===== src/rtl/riscv_pkg.sv =====
// Shared opcodes, memory access sizes and mask helpers for the EX3 load/store path.
package riscv_pkg;

    localparam logic [6:0] OPC_LOAD  = 7'b0000011;
    localparam logic [6:0] OPC_STORE = 7'b0100011;

    typedef enum logic [1:0] {
        MEM_B = 2'd0,
        MEM_H = 2'd1,
        MEM_W = 2'd2,
        MEM_D = 2'd3
    } mem_size_e;

    function automatic logic [7:0] size_mask(input mem_size_e size);
        case (size)
            MEM_B:   size_mask = 8'h01;
            MEM_H:   size_mask = 8'h03;
            MEM_W:   size_mask = 8'h0F;
            default: size_mask = 8'hFF;
        endcase
    endfunction

    // Low address bits that must be zero for a naturally aligned access.
    function automatic logic [2:0] align_mask(input mem_size_e size);
        case (size)
            MEM_B:   align_mask = 3'b000;
            MEM_H:   align_mask = 3'b001;
            MEM_W:   align_mask = 3'b011;
            default: align_mask = 3'b111;
        endcase
    endfunction

endpackage


===== src/rtl/riscv_lsu_align.sv =====
// Byte-enable, store-lane shift and misalignment detection for one access.
// RISCV_MISALIGN_TRAP_EN: flag misaligned accesses instead of forcing natural alignment.
module riscv_lsu_align
    import riscv_pkg::*;
#(
    parameter int XLEN = 64
) (
    input  mem_size_e         size_i,
    input  logic [2:0]        offset_i,
    input  logic [XLEN-1:0]   rs2_i,
    output logic [7:0]        be_o,
    output logic [XLEN-1:0]   wdata_o,
    output logic              misaligned_o
);

    logic [2:0] eff_off;

    always_comb begin
`ifdef RISCV_MISALIGN_TRAP_EN
        eff_off      = offset_i;
        misaligned_o = |(offset_i & align_mask(size_i));
`else
        eff_off      = offset_i & ~align_mask(size_i);
        misaligned_o = 1'b0;
`endif
        be_o    = size_mask(size_i) << eff_off;
        wdata_o = rs2_i << {eff_off, 3'b000};
    end

endmodule


===== src/rtl/riscv_ex3_stage.sv =====
// EX3 pipeline stage: holds the EX2 op and issues aligned D-cache requests, stalling upstream until granted.
// RISCV_MISALIGN_TRAP_EN: report misaligned mem ops to EX4 instead of issuing them aligned.
module riscv_ex3_stage
    import riscv_pkg::*;
#(
    parameter int XLEN   = 64,
    parameter int PCNT_W = 32
) (
    input  logic              clk,
    input  logic              rst_n,
    input  logic [XLEN-1:0]   ex2_pc,
    input  logic [31:0]       ex2_inst,
    input  logic [XLEN-1:0]   ex2_alu_result,
    input  logic [XLEN-1:0]   ex2_rs2_data,
    input  logic [4:0]        ex2_rd_addr,
    input  logic [2:0]        ex2_funct3,
    input  logic              ex2_valid,
    input  logic              ex3_flush,
    output logic              ex3_stall,
    output logic              dmem_req_valid,
    input  logic              dmem_req_ready,
    output logic              dmem_we,
    output logic [XLEN-1:0]   dmem_addr,
    output logic [XLEN-1:0]   dmem_wdata,
    output logic [7:0]        dmem_be,
    output logic [XLEN-1:0]   ex3_pc,
    output logic [31:0]       ex3_inst,
    output logic [XLEN-1:0]   ex3_result,
    output logic [4:0]        ex3_rd_addr,
    output logic [2:0]        ex3_funct3,
    output logic              ex3_is_load,
    output logic              ex3_misaligned,
    output logic              ex3_valid,
    output logic [PCNT_W-1:0] ex3_stall_cnt
);

    localparam logic [0:0] ST_IDLE = 1'b0;
    localparam logic [0:0] ST_WAIT = 1'b1;

    logic [XLEN-1:0]   pc_q, alu_q, rs2_q;
    logic [31:0]       inst_q;
    logic [4:0]        rd_q;
    logic [2:0]        funct3_q;
    logic              valid_q, valid_d;
    logic              done_q, done_d;
    logic [0:0]        state_q, state_d;
    logic [PCNT_W-1:0] stall_cnt_q, stall_cnt_d;

    logic is_load, is_store, is_mem, misaligned, req, accept, load_en;

    riscv_lsu_align #(.XLEN(XLEN)) u_align (
        .size_i       (mem_size_e'(funct3_q[1:0])),
        .offset_i     (alu_q[2:0]),
        .rs2_i        (rs2_q),
        .be_o         (dmem_be),
        .wdata_o      (dmem_wdata),
        .misaligned_o (misaligned)
    );

    always_comb begin
        is_load  = (inst_q[6:0] == OPC_LOAD);
        is_store = (inst_q[6:0] == OPC_STORE);
        is_mem   = valid_q & (is_load | is_store);
        req      = is_mem & ~misaligned & ~ex3_flush & ~done_q;
        accept   = req & dmem_req_ready;
        load_en  = ~(req & ~dmem_req_ready);
    end

    // A flush never stalls, so the stage always reloads (and drops the killed op) on flush.
    always_comb begin
        valid_d     = valid_q;
        done_d      = done_q | accept;
        state_d     = state_q;
        stall_cnt_d = stall_cnt_q;
        if (load_en) begin
            valid_d = ex2_valid & ~ex3_flush;
            done_d  = 1'b0;
        end
        case (state_q)
            ST_IDLE: if (req & ~dmem_req_ready) state_d = ST_WAIT;
            default: if (dmem_req_ready | ex3_flush) state_d = ST_IDLE;
        endcase
        if (~load_en && stall_cnt_q != {PCNT_W{1'b1}}) begin
            stall_cnt_d = stall_cnt_q + 1'b1;
        end
    end

    always_ff @(posedge clk or negedge rst_n) begin
        if (!rst_n) begin
            valid_q     <= 1'b0;
            done_q      <= 1'b0;
            state_q     <= ST_IDLE;
            stall_cnt_q <= '0;
        end else begin
            valid_q     <= valid_d;
            done_q      <= done_d;
            state_q     <= state_d;
            stall_cnt_q <= stall_cnt_d;
        end
    end

    always_ff @(posedge clk) begin
        if (load_en) begin
            pc_q     <= ex2_pc;
            inst_q   <= ex2_inst;
            alu_q    <= ex2_alu_result;
            rs2_q    <= ex2_rs2_data;
            rd_q     <= ex2_rd_addr;
            funct3_q <= ex2_funct3;
        end
    end

    always_comb begin
        ex3_stall      = ~load_en;
        dmem_req_valid = req;
        dmem_we        = is_store;
        dmem_addr      = {alu_q[XLEN-1:3], 3'b000};
        ex3_pc         = pc_q;
        ex3_inst       = inst_q;
        ex3_result     = alu_q;
        ex3_rd_addr    = rd_q;
        ex3_funct3     = funct3_q;
        ex3_is_load    = valid_q & is_load;
        ex3_misaligned = is_mem & misaligned;
        ex3_valid      = valid_q & ~ex3_stall & ~ex3_flush;
        ex3_stall_cnt  = stall_cnt_q;
    end

endmodule


===== config.mk =====
export PLATFORM = asap7
export DESIGN_NAME = riscv_ex3_stage
export DESIGN_NICKNAME = d
export VERILOG_FILES = /design/src/rtl/riscv_pkg.sv /design/src/rtl/riscv_lsu_align.sv /design/src/rtl/riscv_ex3_stage.sv
export SDC_FILE = /design/constraint.sdc
export NUM_CORES = 1
export LEC_CHECK = 0
export ABC_AREA = 1
export BUFFER_PORTS_ARGS = -buffer_cell BUFx2_ASAP7_75t_R
export CAP_MARGIN = 20
export CORE_AREA = 1 1 26.8 19.3
export CORNER = BC
export CTS_BUF_LIST = BUFx16f_ASAP7_75t_R
export DETAILED_ROUTE_END_ITERATION = 8
export DIE_AREA = 0 0 27.8 20.3
export PLACE_DENSITY = 0.76
export SKIP_CTS_REPAIR_TIMING = 1
export SLEW_MARGIN = 0
export SYNTH_ARGS = -nofsm -noshare
export SYNTH_HDL_FRONTEND = slang
export SYNTH_HIERARCHICAL = 1
export SYNTH_MINIMUM_KEEP_SIZE = 0
export SYNTH_SLANG_ARGS = --single-unit

===== constraint.sdc =====
# times in ps, capacitances in fF
create_clock -name clk -period 320 [get_ports clk]
set_input_delay 32 -clock clk [delete_from_list [all_inputs] [get_ports clk]]
set_output_delay 32 -clock clk [all_outputs]
set_load 2 [all_outputs]

==> results of run 1 <==
[sequential cells by signal, summed over array words and instances, names as in the netlist]
register	cells
ex3_funct3	3
ex3_inst	32
ex3_pc	64
ex3_rd_addr	5
ex3_result	64
ex3_stall_cnt	32
rs2_q	64
valid_q	1
[worst max-delay path by stage]
stage                              endpoint  slack (ps)  cells past startpoint
2_1_floorplan  ex3_stall_cnt[0]$_DFFE_PN0P_          90                      8
3_3_place_gp                 dmem_wdata[37]          35                      8
3_5_place_dp                  dmem_wdata[6]          31                      7
4_1_cts                       dmem_wdata[6]         -34                      7
5_1_grt                      dmem_wdata[33]          -5                     10
6_report                     dmem_wdata[46]         -32                      8
[Yosys cell counts, drive strengths merged, types with 2 or more instances]
cell type / instances / share of area
INV: 294 / 0.063
NOR2: 66 / 0.031
OA21: 19 / 0.0094
BUF: 158 / 0.059
AO21: 240 / 0.10
AND3: 37 / 0.017
AND2: 253 / 0.11
AND4: 2 / 0.00098
NAND2: 142 / 0.061
NOR3: 11 / 0.0085
OAI21: 83 / 0.047
OR4: 2 / 0.00098
DFFASRHQN: 33 / 0.060
DFFHQN: 232 / 0.33
AOI21: 74 / 0.042
TIELO: 2 / 0.00042
OR2: 2 / 0.00084
XOR2: 17 / 0.013
AO32: 3 / 0.0017
NAND3: 64 / 0.050
[worst max-delay path, stage by stage (launching register included)]
cell      delay [ps]
DFFHQNx1          39
INVx2             16
NOR2x2            16
BUFx16f           21
NAND3x2           51
AOI21x1           14
NAND2x1           14
OAI21x1           11
BUFx2             17
[metal layers]
metal / global-route usage / up-vias / share of wire
M4: 0.0762 / 464 / 0.14
M2: 0.231 / 9608 / 0.30
M1: - / 7154 / -
M3: 0.209 / 1457 / 0.48
M6: 0 / 2 / 0
M7: 0 / - / 0
M5: 0.0678 / 4 / 0.075
[final cells by class]
| cell class | instances | area (µm²) | area share |
|---|---|---|---|
| clock buffers | 17 | 5.45 | 0.0189 |
| clock inverters | 11 | 1.41 | 0.00489 |
| inverters | 294 | 13.2 | 0.0457 |
| multi-input cells | 1016 | 104 | 0.359 |
| flip-flops and latches | 265 | 80.2 | 0.277 |
| well taps | 168 | 4.90 | 0.0170 |
| tie cells | 37 | 1.62 | 0.00560 |
| repair buffers | 1052 | 78.5 | 0.272 |
[through the flow]
step           total power [W]  utilization  cells  cell area (µm²)  setup slack, ps
6_report               0.00295        0.620   2860              289            -31.6
5_1_grt                0.00301        0.620   2860              289            -5.17
4_1_cts                0.00281        0.544   2406              253            -34.3
3_5_place_dp           0.00181        0.529   2378              246             31.1
3_3_place_gp           0.00181        0.529   2378              246             35.4
2_1_floorplan          0.00162            -   1770              209             90.3
[power breakdown]
| group | internal (W) | switching [W] | leakage, nW | total (W) |
|---|---|---|---|---|
| Combinational | 0.000341 | 0.000353 | 129 | 0.000694 |
| Sequential | 0.00121 | 0.0000222 | 38.8 | 0.00123 |
| Clock | 0.000511 | 0.000506 | 6.39 | 0.00102 |
| Total | 0.00206 | 0.000881 | 174 | 0.00295 |
[logic make-up (layout without fill, tap and decap cells)]
logic type | after synthesis | in the layout
AO/OA/AOI/OAI | 419 | 419
XOR/XNOR | 17 | 17
buffers and inverters | 452 | 1374
flip-flops | 265 | 265
other | 3 | 37
AND/OR/NAND/NOR | 580 | 580
==> results.rst, run 1 <==
.. list-table::
   :header-rows: 1

   * - Metric
     - Value
   * - Vias in the first global route
     - 15466
   * - TritonCTS clock tree
     - built
   * - Reg2reg path depth
     - 9
   * - Global-route wire length before repair
     - 8.43 mm
   * - Last weighted congestion value of the routability-driven placer
     - approximately 0.6
   * - Core Region
     - about 470 µm²
   * - Clock Tree Root
     - BUFx16f
   * - Startpoint types
     - register
   * - Final Routed Wirelength
     - between 6 and 7 mm
   * - Total number of vias
     - roughly 19000
   * - Count of distinct cell types in the synthesized netlist
     - 33
   * - Critical Setup Path Class
     - register to output pin
   * - Number of instances in the synthesized netlist
     - 1736
   * - Area growth from synthesis to layout
     - 39.3%
   * - Seq/Total Area, Yosys
     - 0.387
   * - Vert. Die Dim
     - 20.3 µm
   * - Count of clock tree sinks
     - 265
   * - Initial DRT Pass Iterations
     - 4
   * - Final worst clock skew
     - 8.63 ps
   * - Data required, critical path
     - 288 ps
   * - Maximum clock rate
     - 2840 MHz
   * - Total count of max-transition violations in the final report
     - 0
   * - Leakage power summed over all cells
     - 174 nW
   * - Final cycle utilization of the critical path
     - 1.10
   * - Origin of the worst setup path
     - ex3_funct3[0]$_DFFE_PN_
   * - Routed wire length per instance
     - 2.25 µm
   * - Capturing element type of the critical path
     - output pin
   * - Reg-to-reg endpoint
     - ex3_stall_cnt[21]$_DFFE_PN0P_
   * - DRC violation total after the first TritonRoute iteration
     - 413
   * - Count of antenna diodes in the layout
     - 0
   * - Maximum fanout encountered on the critical timing path
     - 44
   * - Layout Nets
     - 2919
   * - M2 layer wirelength in the final routing
     - 1.95 mm
   * - Number of input and output port buffers inserted
     - 574
   * - Yosys warning total
     - 33
   * - Fraction of layout cells with a size suffix above 1
     - 0.526
   * - Worst-skew pair later-pin latency
     - 60 ps
   * - Hold Crit Class
     - input port to async pin
   * - Remaining antenna violation count after routing
     - 0
   * - Post-Syn Area per Cell
     - around 0.12 µm²
   * - Least-Margin Pin Slew
     - 206 ps
   * - Data arrival time at the worst-slack endpoint
     - approximately 320 ps
   * - Pwr Density
     - approximately 10000 nW/µm²
   * - Most common cell after layout, fill and taps aside
     - BUFx2
   * - Total global-route track usage
     - 0.118
   * - Post-synthesis adder-cell area fraction
     - 0
   * - Post-synth top flop
     - DFFHQNx1
   * - Maximum number of pins on one net before global-route repair
     - approximately 140
   * - Number of maximum-capacitance constraint violations
     - 0
   * - Horizontal extent of the die
     - 27.8 µm
   * - Netlist Area Pre-Place
     - between 200 and 250 µm²
   * - Final Hold Viols
     - 4
   * - Worst-path clk slew
     - 24 ps
   * - Violated checks
     - negative hold slack, negative setup slack
   * - Effective utilization at floorplan
     - 0.445
   * - Routed wl M3
     - a little over 3 mm
   * - Number of top-level pins
     - 579
   * - Register-to-register setup slack
     - approximately 44 ps
   * - Number of endpoints failing setup at the final stage
     - 28
   * - Wire length on M4
     - 912 µm
   * - Clk buf depth
     - 3
   * - Estimated wirelength of the detail-placed design
     - roughly 4.6 mm
   * - Post-synthesis share of cell area spent on xor and xnor gates
     - 0.0131
   * - Inserted Clock Buffers
     - 16
   * - Complex-gate fraction of the synthesized area
     - 0.201
   * - Worst-case vdd ir drop
     - around 4700 µV
   * - CTS H-Tree Depth
     - 1
   * - Final Critical Period
     - 352 ps
   * - Per-cell via count in the routed design
     - around 6.5
   * - Worst Slack Setup Final
     - -31.6 ps
   * - Combinational family with the most area after synthesis
     - simple AND/OR/NAND/NOR gates
   * - Worst hold margin
     - -1.45 ps
   * - Setup tns final
     - -437 ps
   * - Area of the die
     - 564 µm²
   * - Result of the run
     - finished, violations left
   * - Slew Limit Headroom
     - 0.358
   * - Basic-gate share of the synthesized area counting and, or, nand and nor cells
     - 0.277
   * - Commonest cells after routing, fill and taps aside
     - 1019 x BUFx2, 285 x INVx1, 253 x AND2x2, 240 x AO21x1, 232 x DFFHQNx1
   * - Sum of overflow across all layers after global routing
     - 0
   * - Residual DRC count
     - 0
   * - Synth Register Bits
     - between 200 and 300
   * - Fraction of registers with async set or reset after synthesis
     - 0.125
   * - Count of fill cells added during filler insertion
     - 2119
   * - Std cell rows
     - 67
   * - Startpoint of the worst register-to-register path
     - ex3_stall_cnt[17]$_DFFE_PN0P_
Power figures use the tool's default switching activity.
==> run 2: changes to the inputs <==
--- a/constraint.sdc
+++ b/constraint.sdc
@@ -4,2 +4,2 @@
 set_output_delay 32 -clock clk [all_outputs]
-set_load 2 [all_outputs]
+set_load 10 [all_outputs]
==> run 2 against run 1 <==
Effect of this change: the flow finishes with violations (negative setup slack); sequential power about the same; clock power down 9%; sequential share of layout area up 0.28 points; critical path depth unchanged; critical path type unchanged; global-route usage down 0.10 points; cell count down 0.73%; via count down 0.13%; core utilization down 0.61 points; first-iteration DRC count down 1.7%; clock skew down 2.2 ps; die area unchanged.
==> results.rst, run 2 (synthesis gave the netlist of run 1 again) <==
.. list-table::
   :header-rows: 1

   * - Metric
     - Value
   * - Maximum fanout encountered on the critical timing path
     - 41
   * - Residual DRC count
     - 0
   * - Area growth from synthesis to layout
     - 38.0%
   * - Hold Crit Class
     - input port to async pin
   * - Horizontal extent of the die
     - 27.8 µm
   * - DRC violation total after the first TritonRoute iteration
     - just over 400
   * - Remaining antenna violation count after routing
     - 0
   * - Maximum clock rate
     - roughly 3000 MHz
   * - TritonCTS clock tree
     - built
   * - Dpl cell area
     - 246 µm²
   * - Number of top-level pins
     - 579
   * - Inserted Clock Buffers
     - 15
   * - Clk buf depth
     - 3
   * - Worst Slack Setup Final
     - -3.71 ps
   * - Leakage power summed over all cells
     - 171 nW
   * - Data arrival time at the worst-slack endpoint
     - 292 ps
   * - Estimated wirelength of the detail-placed design
     - between 4 and 5 mm
   * - Final cycle utilization of the critical path
     - 1.01
   * - Number of endpoints failing setup at the final stage
     - 3
   * - Final Routed Wirelength
     - around 6.4 mm
   * - Per-cell via count in the routed design
     - 6.57
   * - Startpoint of the worst register-to-register path
     - ex3_stall_cnt[17]$_DFFE_PN0P_
   * - Clock Tree Root
     - BUFx16f
   * - Final worst clock skew
     - 6.48 ps
   * - Origin of the worst setup path
     - ex3_funct3[1]$_DFFE_PN_
   * - Worst hold margin
     - a little under 0.7 ps
   * - Vert. Die Dim
     - 20.3 µm
   * - CTS H-Tree Depth
     - 1
   * - Worst-path clk slew
     - 16 ps
   * - Most common cell after layout, fill and taps aside
     - BUFx2
   * - Commonest cells after routing, fill and taps aside
     - 982 x BUFx2, 283 x INVx1, 253 x AND2x2, 240 x AO21x1, 232 x DFFHQNx1
   * - Total count of max-transition violations in the final report
     - 0
   * - Least-Margin Pin Slew
     - 155 ps
   * - Startpoint types
     - register
   * - Critical Setup Path Class
     - register to output pin
   * - Violated checks
     - negative setup slack
   * - Number of cells after detailed placement
     - ~2400
   * - Final cell utilization of the core
     - 0.614
   * - Effective utilization at floorplan
     - 0.445
   * - Reg2reg path depth
     - 9
   * - Maximum number of pins on one net before global-route repair
     - 82
   * - Count of clock tree sinks
     - 265
   * - Number of maximum-capacitance constraint violations
     - 0
   * - Vias in the first global route
     - 15261
   * - Total global-route track usage
     - 0.117
   * - Last weighted congestion value of the routability-driven placer
     - 0.608
   * - Layout Nets
     - approximately 2900
   * - Worst-case vdd ir drop
     - 5000 µV
   * - Pwr Density
     - 10900 nW/µm²
   * - Initial DRT Pass Iterations
     - 4
   * - Final Cell Area
     - 286 µm²
   * - Final Critical Period
     - 324 ps
   * - Reg-to-reg endpoint
     - ex3_stall_cnt[21]$_DFFE_PN0P_
   * - Post-route non-filler standard cell count
     - 2839
   * - Total number of vias
     - 18665
   * - Count of antenna diodes in the layout
     - 0
   * - Fraction of layout cells with a size suffix above 1
     - 0.520
   * - Slew Limit Headroom
     - 0.516
   * - Worst-skew pair later-pin latency
     - about 56 ps
   * - Area of the die
     - around 560 µm²
   * - Std cell rows
     - 67
   * - Final Hold Viols
     - 0
   * - Capturing element type of the critical path
     - output pin
   * - Result of the run
     - finished, violations left
   * - Data required, critical path
     - 288 ps
   * - Global-route wire length before repair
     - roughly 8.4 mm
   * - Sum of overflow across all layers after global routing
     - 0
   * - Core Region
     - 466 µm²
   * - End point of the critical path
     - dmem_wdata[22]
   * - Routed wire length per instance
     - 2.26 µm
   * - Number of input and output port buffers inserted
     - 574
   * - Register-to-register setup slack
     - 51 ps
## run 2: stage by stage
step,TNS (ps),total power (W),setup slack (ps)
2_1_floorplan,0,0.00190,51.9
3_3_place_gp,0,0.00209,28.0
3_5_place_dp,0,0.00210,22.8
4_1_cts,-1051,0.00300,-39.4
5_1_grt,-52.1,0.00320,-7.71
6_report,-5.31,0.00313,-3.71
## run 2: power breakdown
| group | switching (W) | leakage [nW] | internal (W) | total, W |
|---|---|---|---|---|
| logic | 0.000629 | 127 | 0.000340 | 0.000969 |
| registers | 0.0000225 | 38.8 | 0.00121 | 0.00124 |
| clock network | 0.000478 | 5.54 | 0.000449 | 0.000928 |
| total | 0.00113 | 171 | 0.00200 | 0.00313 |
## run 2: worst min path at each step
stage	from	endpoint	slack [ps]	cells after the start
after detailed placement	ex3_stall_cnt[2]$_DFFE_PN0P_	ex3_stall_cnt[2]$_DFFE_PN0P_	46	1
after global placement	ex3_stall_cnt[2]$_DFFE_PN0P_	ex3_stall_cnt[2]$_DFFE_PN0P_	45	1
after floorplan	rst_n	ex3_stall_cnt[0]$_DFFE_PN0P_	15	0
final	rst_n	ex3_stall_cnt[11]$_DFFE_PN0P_	0.7	2
after CTS	ex2_inst[2]	ex3_inst[2]$_DFFE_PN_	-18	2
after global routing	ex2_alu_result[32]	ex3_result[32]$_DFFE_PN_	-2	3
## run 2: layout make-up
class	count	area, µm²
Sequential cell	265	80.2
Timing Repair Buffer	1032	76.9
Fill cell	2148	180
Multi-Input combinational cell	1017	103
Tie cell	37	1.62
Clock inverter	11	1.31
Clock buffer	15	4.81
Tap cell	168	4.90
Inverter	294	13.2
## run 2: metal layers
metal,share of wire,wire length (µm),global-route usage,vias up
M5,0.075,481,0.0572,4
M2,0.30,1940,0.230,9559
M3,0.48,3050,0.212,1552
M1,-,-,-,7114
M7,0,0,0,-
M6,0,0,0,0
M4,0.15,929,0.0775,436
## run 2: critical path, cell delays in order (launching register included)
cell and delay [ps]:
DFFHQNx1 41, INVx3 14, BUFx3 16, NOR2x2 18
BUFx3 23, BUFx10 22, AND3x4 36, OA21x2 17
BUFx2 25
==> run 3: changes to the inputs <==
CORE_AREA = 1 1 25.8 18.6   (was 1 1 26.8 19.3)
DIE_AREA = 0 0 26.8 19.6   (was 0 0 27.8 20.3)
PLACE_DENSITY = 0.77   (was 0.76)
SYNTH_HIERARCHICAL = not set   (was 1)
SYNTH_MINIMUM_KEEP_SIZE = not set   (was 0)
==> run 3 against run 2 <==
Effect of this change: the flow finishes with violations (max-slew violations, negative setup slack); cell area down 6.2%; worst hold slack better by 1.2 ps; count of clock-buffer cells in the layout increased by 1; combinational power fell by 4.6%.
==> results.rst, run 3 <==
.. list-table::
   :header-rows: 1

   * - Metric
     - Value
   * - Vert. Die Dim
     - 19.6 µm
   * - Switching Share
     - 0.349
   * - Fraction of registers with async set or reset after synthesis
     - 0.125
   * - Fraction of layout cells with a size suffix above 1
     - 0.539
   * - Core Region
     - 427 µm²
   * - Final Hold Viols
     - 0
   * - Commonest cells after routing, fill and taps aside
     - 1006 x BUFx2, 310 x AO21x1, 239 x INVx1, 232 x DFFHQNx1, 221 x AND2x2
   * - Critical Setup Path Class
     - register to register
   * - Number of maximum-capacitance constraint violations
     - 0
   * - Worst Slack Setup Final
     - -43.1 ps
   * - Slowest cell on crit path
     - AND2x2
   * - Worst-skew pair later-pin latency
     - 57 ps
   * - Estimated wirelength of the detail-placed design
     - approximately 4.3 mm
   * - Final Critical Period
     - 363 ps
   * - Count of antenna diodes in the layout
     - 0
   * - Seq/Total Area, Yosys
     - 0.419
   * - Startpoint of the worst register-to-register path
     - valid_q$_DFFE_PN0N_
   * - Count of clock tree sinks
     - 265
   * - Most common cell after layout, fill and taps aside
     - BUFx2
   * - Horizontal extent of the die
     - about 27 µm
   * - Least-Margin Pin Slew
     - between 300 and 400 ps
   * - Final cell utilization of the core
     - 0.628
   * - Sum of overflow across all layers after global routing
     - 0
   * - Post-synth top flop
     - DFFHQNx1
   * - Remaining antenna violation count after routing
     - 0
   * - Post-Syn Area per Cell
     - 0.120 µm²
   * - Origin of the worst setup path
     - valid_q$_DFFE_PN0N_
   * - Number of instances in the synthesized netlist
     - approximately 1600
   * - Wire length on M4
     - 856 µm
   * - Slew Limit Headroom
     - -0.220
   * - Clock Tree Root
     - BUFx16f
   * - Final worst clock skew
     - around 8 ps
   * - Worst hold margin
     - 1.88 ps
   * - Violated checks
     - max-slew violations, negative setup slack
   * - Final cycle utilization of the critical path
     - 1.13
   * - Crit path cell chain
     - NOR2x1 -> NAND3x1 -> NOR3x2 -> BUFx24 -> AND2x2 -> AO21x1
   * - Total global-route track usage
     - 0.118
   * - CTS H-Tree Depth
     - 1
   * - Reg-to-reg endpoint
     - ex3_result[16]$_DFFE_PN_
   * - Area leader, netlist
     - DFFHQNx1
   * - Reg2reg path depth
     - 6
   * - Top cells by area, synth
     - DFFHQNx1 35%, AO21x1 14%, AND2x2 10%
   * - Hold Crit Class
     - input port to register
   * - Number of cells after detailed placement
     - ~2200
   * - Startpoint of the most critical hold path
     - ex2_rs2_data[49]
   * - Most used standard cells in the synthesized netlist
     - 310 x AO21x1, 240 x INVx1, 232 x DFFHQNx1
   * - Maximum clock rate
     - 2750 MHz
   * - Per-cell via count in the routed design
     - between 6 and 7
   * - Number of top-level pins
     - 579
   * - Routed wire length per instance
     - 2.28 µm
   * - Synth Register Bits
     - between 200 and 300
   * - Final Routed Wirelength
     - 6.06 mm
   * - Netlist Area Pre-Place
     - 191 µm²
   * - Startpoint types
     - register
   * - Proportion of netlist area held by the largest area contributor
     - 0.353
   * - Layout Nets
     - 2762
   * - Inserted Clock Buffers
     - 15
   * - Leakage power summed over all cells
     - between 150 and 200 nW
   * - Pwr Density
     - 11600 nW/µm²
   * - Post-route non-filler standard cell count
     - 2662
   * - Share of total power in combinational logic
     - 0.296
   * - Net switching power figure
     - 0.00109 W
   * - Largest stage delay, worst path
     - around 65 ps
   * - Routed wl M3
     - 2.84 mm
   * - Clock power frac
     - 0.305
   * - Residual DRC count
     - 0
   * - Cell-internal power
     - 0.00203 W
   * - Effective utilization at floorplan
     - 0.448
   * - Count of distinct cell types in the synthesized netlist
     - 33
   * - Area growth from synthesis to layout
     - 40.2%
   * - Capturing element type of the critical path
     - register
   * - Total number of vias
     - 17623
   * - Clk buf depth
     - 3
   * - Hold-critical path endpoint
     - rs2_q[49]$_DFFE_PN_
   * - Maximum number of pins on one net before global-route repair
     - ~160
   * - Worst-case vdd ir drop
     - 5620 µV
   * - Yosys warning total
     - 1
   * - Vias in the first global route
     - 14539
   * - Register-to-register setup slack
     - -43 ps
   * - Number of endpoints failing setup at the final stage
     - 63
   * - Std cell rows
     - 64
   * - Total power after layout
     - 0.00312 W
   * - Result of the run
     - finished, violations left
   * - TritonCTS clock tree
     - built
   * - Proportion of power drawn by flip-flops and latches
     - 0.399
   * - Most numerous cell in the Yosys netlist
     - AO21x1
   * - Global-route wire length before repair
     - 7.96 mm
   * - Number of cells traversed by the worst hold path
     - 3
   * - Maximum fanout encountered on the critical timing path
     - approximately 160
   * - Area of the die
     - 525 µm²
   * - Data required, critical path
     - ~370 ps
   * - Last weighted congestion value of the routability-driven placer
     - roughly 0.64
   * - Total count of max-transition violations in the final report
     - 57
   * - Data arrival time at the worst-slack endpoint
     - 414 ps
   * - M2 layer wirelength in the final routing
     - 1.89 mm
   * - Worst-path clk slew
     - approximately 15 ps
   * - Initial DRT Pass Iterations
     - 6
   * - DRC violation total after the first TritonRoute iteration
     - 395
   * - Number of input and output port buffers inserted
     - 574
==> run 3: changes by cell type after synthesis, sizes merged, moves of 10 or more <==
| cell | previous run | this run |
|---|---|---|
| NOR2 | 66 | 140 |
| AO21 | 240 | 310 |
| OAI21 | 83 | 14 |
| NAND2 | 142 | 75 |
| AOI21 | 74 | 11 |
| INV | 294 | 243 |
| NAND3 | 64 | 19 |
| AND2 | 253 | 222 |
| OAI22 | 0 | 16 |
| OA211 | 0 | 10 |
==> run 3: worst max path at each step <==
stage               cells past startpoint                        to
floorplan                               8            dmem_wdata[37]
global placement                        7            dmem_wdata[32]
detailed placement                      7            dmem_wdata[32]
CTS                                     7            dmem_wdata[32]
global route                            6  ex3_result[16]$_DFFE_PN_
finish                                  6  ex3_result[16]$_DFFE_PN_
==> run 3: metrics by stage <==
| step | setup TNS, ps | area (µm²) | setup WS, ps |
|---|---|---|---|
| finish | -1790 | 268 | -43.1 |
| global route | -6.77 | 268 | -1.19 |
| CTS | -16.0 | 236 | -7.57 |
| detailed placement | 0 | 230 | 55.9 |
| global placement | 0 | 230 | 59.4 |
| floorplan | 0 | 193 | 78.7 |
==> run 3: metal layers <==
layer	global-route usage	up-vias
M2	0.248	8944
M5	0.0671	4
M6	0	0
M3	0.209	1486
M4	0.0635	463
M1	-	6726
M7	0	-
==> run 3: kinds of logic (layout without fill, tap and decap cells) <==
kind of cell | count (synthesis) | count (layout) | synth area share
simple gates | 512 | 512 | 0.251
buf+inv | 400 | 1307 | 0.118
compound gates | 390 | 390 | 0.192
flops | 265 | 265 | 0.419
xor+xnor | 23 | 23 | 0.0193
other cells | 2 | 37 | 0.000457
==> run 3: layout make-up <==
cell class	count	area, µm²
clock buffer	16	5.13
clock inverter	10	1.05
fill	1920	159
inverter	243	10.7
multi-input combinational	925	88.7
sequential	265	80.2
tap	128	3.73
tie	37	1.62
timing repair buffer	1038	77.3
==> run 3: power groups by stage <==
stage	sequential (W)	combinational, W	clock, W
detailed placement	0.00128	0.000795	0
CTS	0.00125	0.000797	0.000955
finish	0.00124	0.000924	0.000951
floorplan	0.00127	0.000600	0
global placement	0.00128	0.000793	0
global route	0.00125	0.000947	0.000992
==> run 3: worst max-delay path, delay by kind of cell (launching register included) <==
| family | cells | cell delay [ps] |
|---|---|---|
| and+or+nand+nor | 4 | 134 |
| DFF | 1 | 45 |
| buffers and inverters | 1 | 35 |
| AOI/OAI and AO/OA | 1 | 18 |
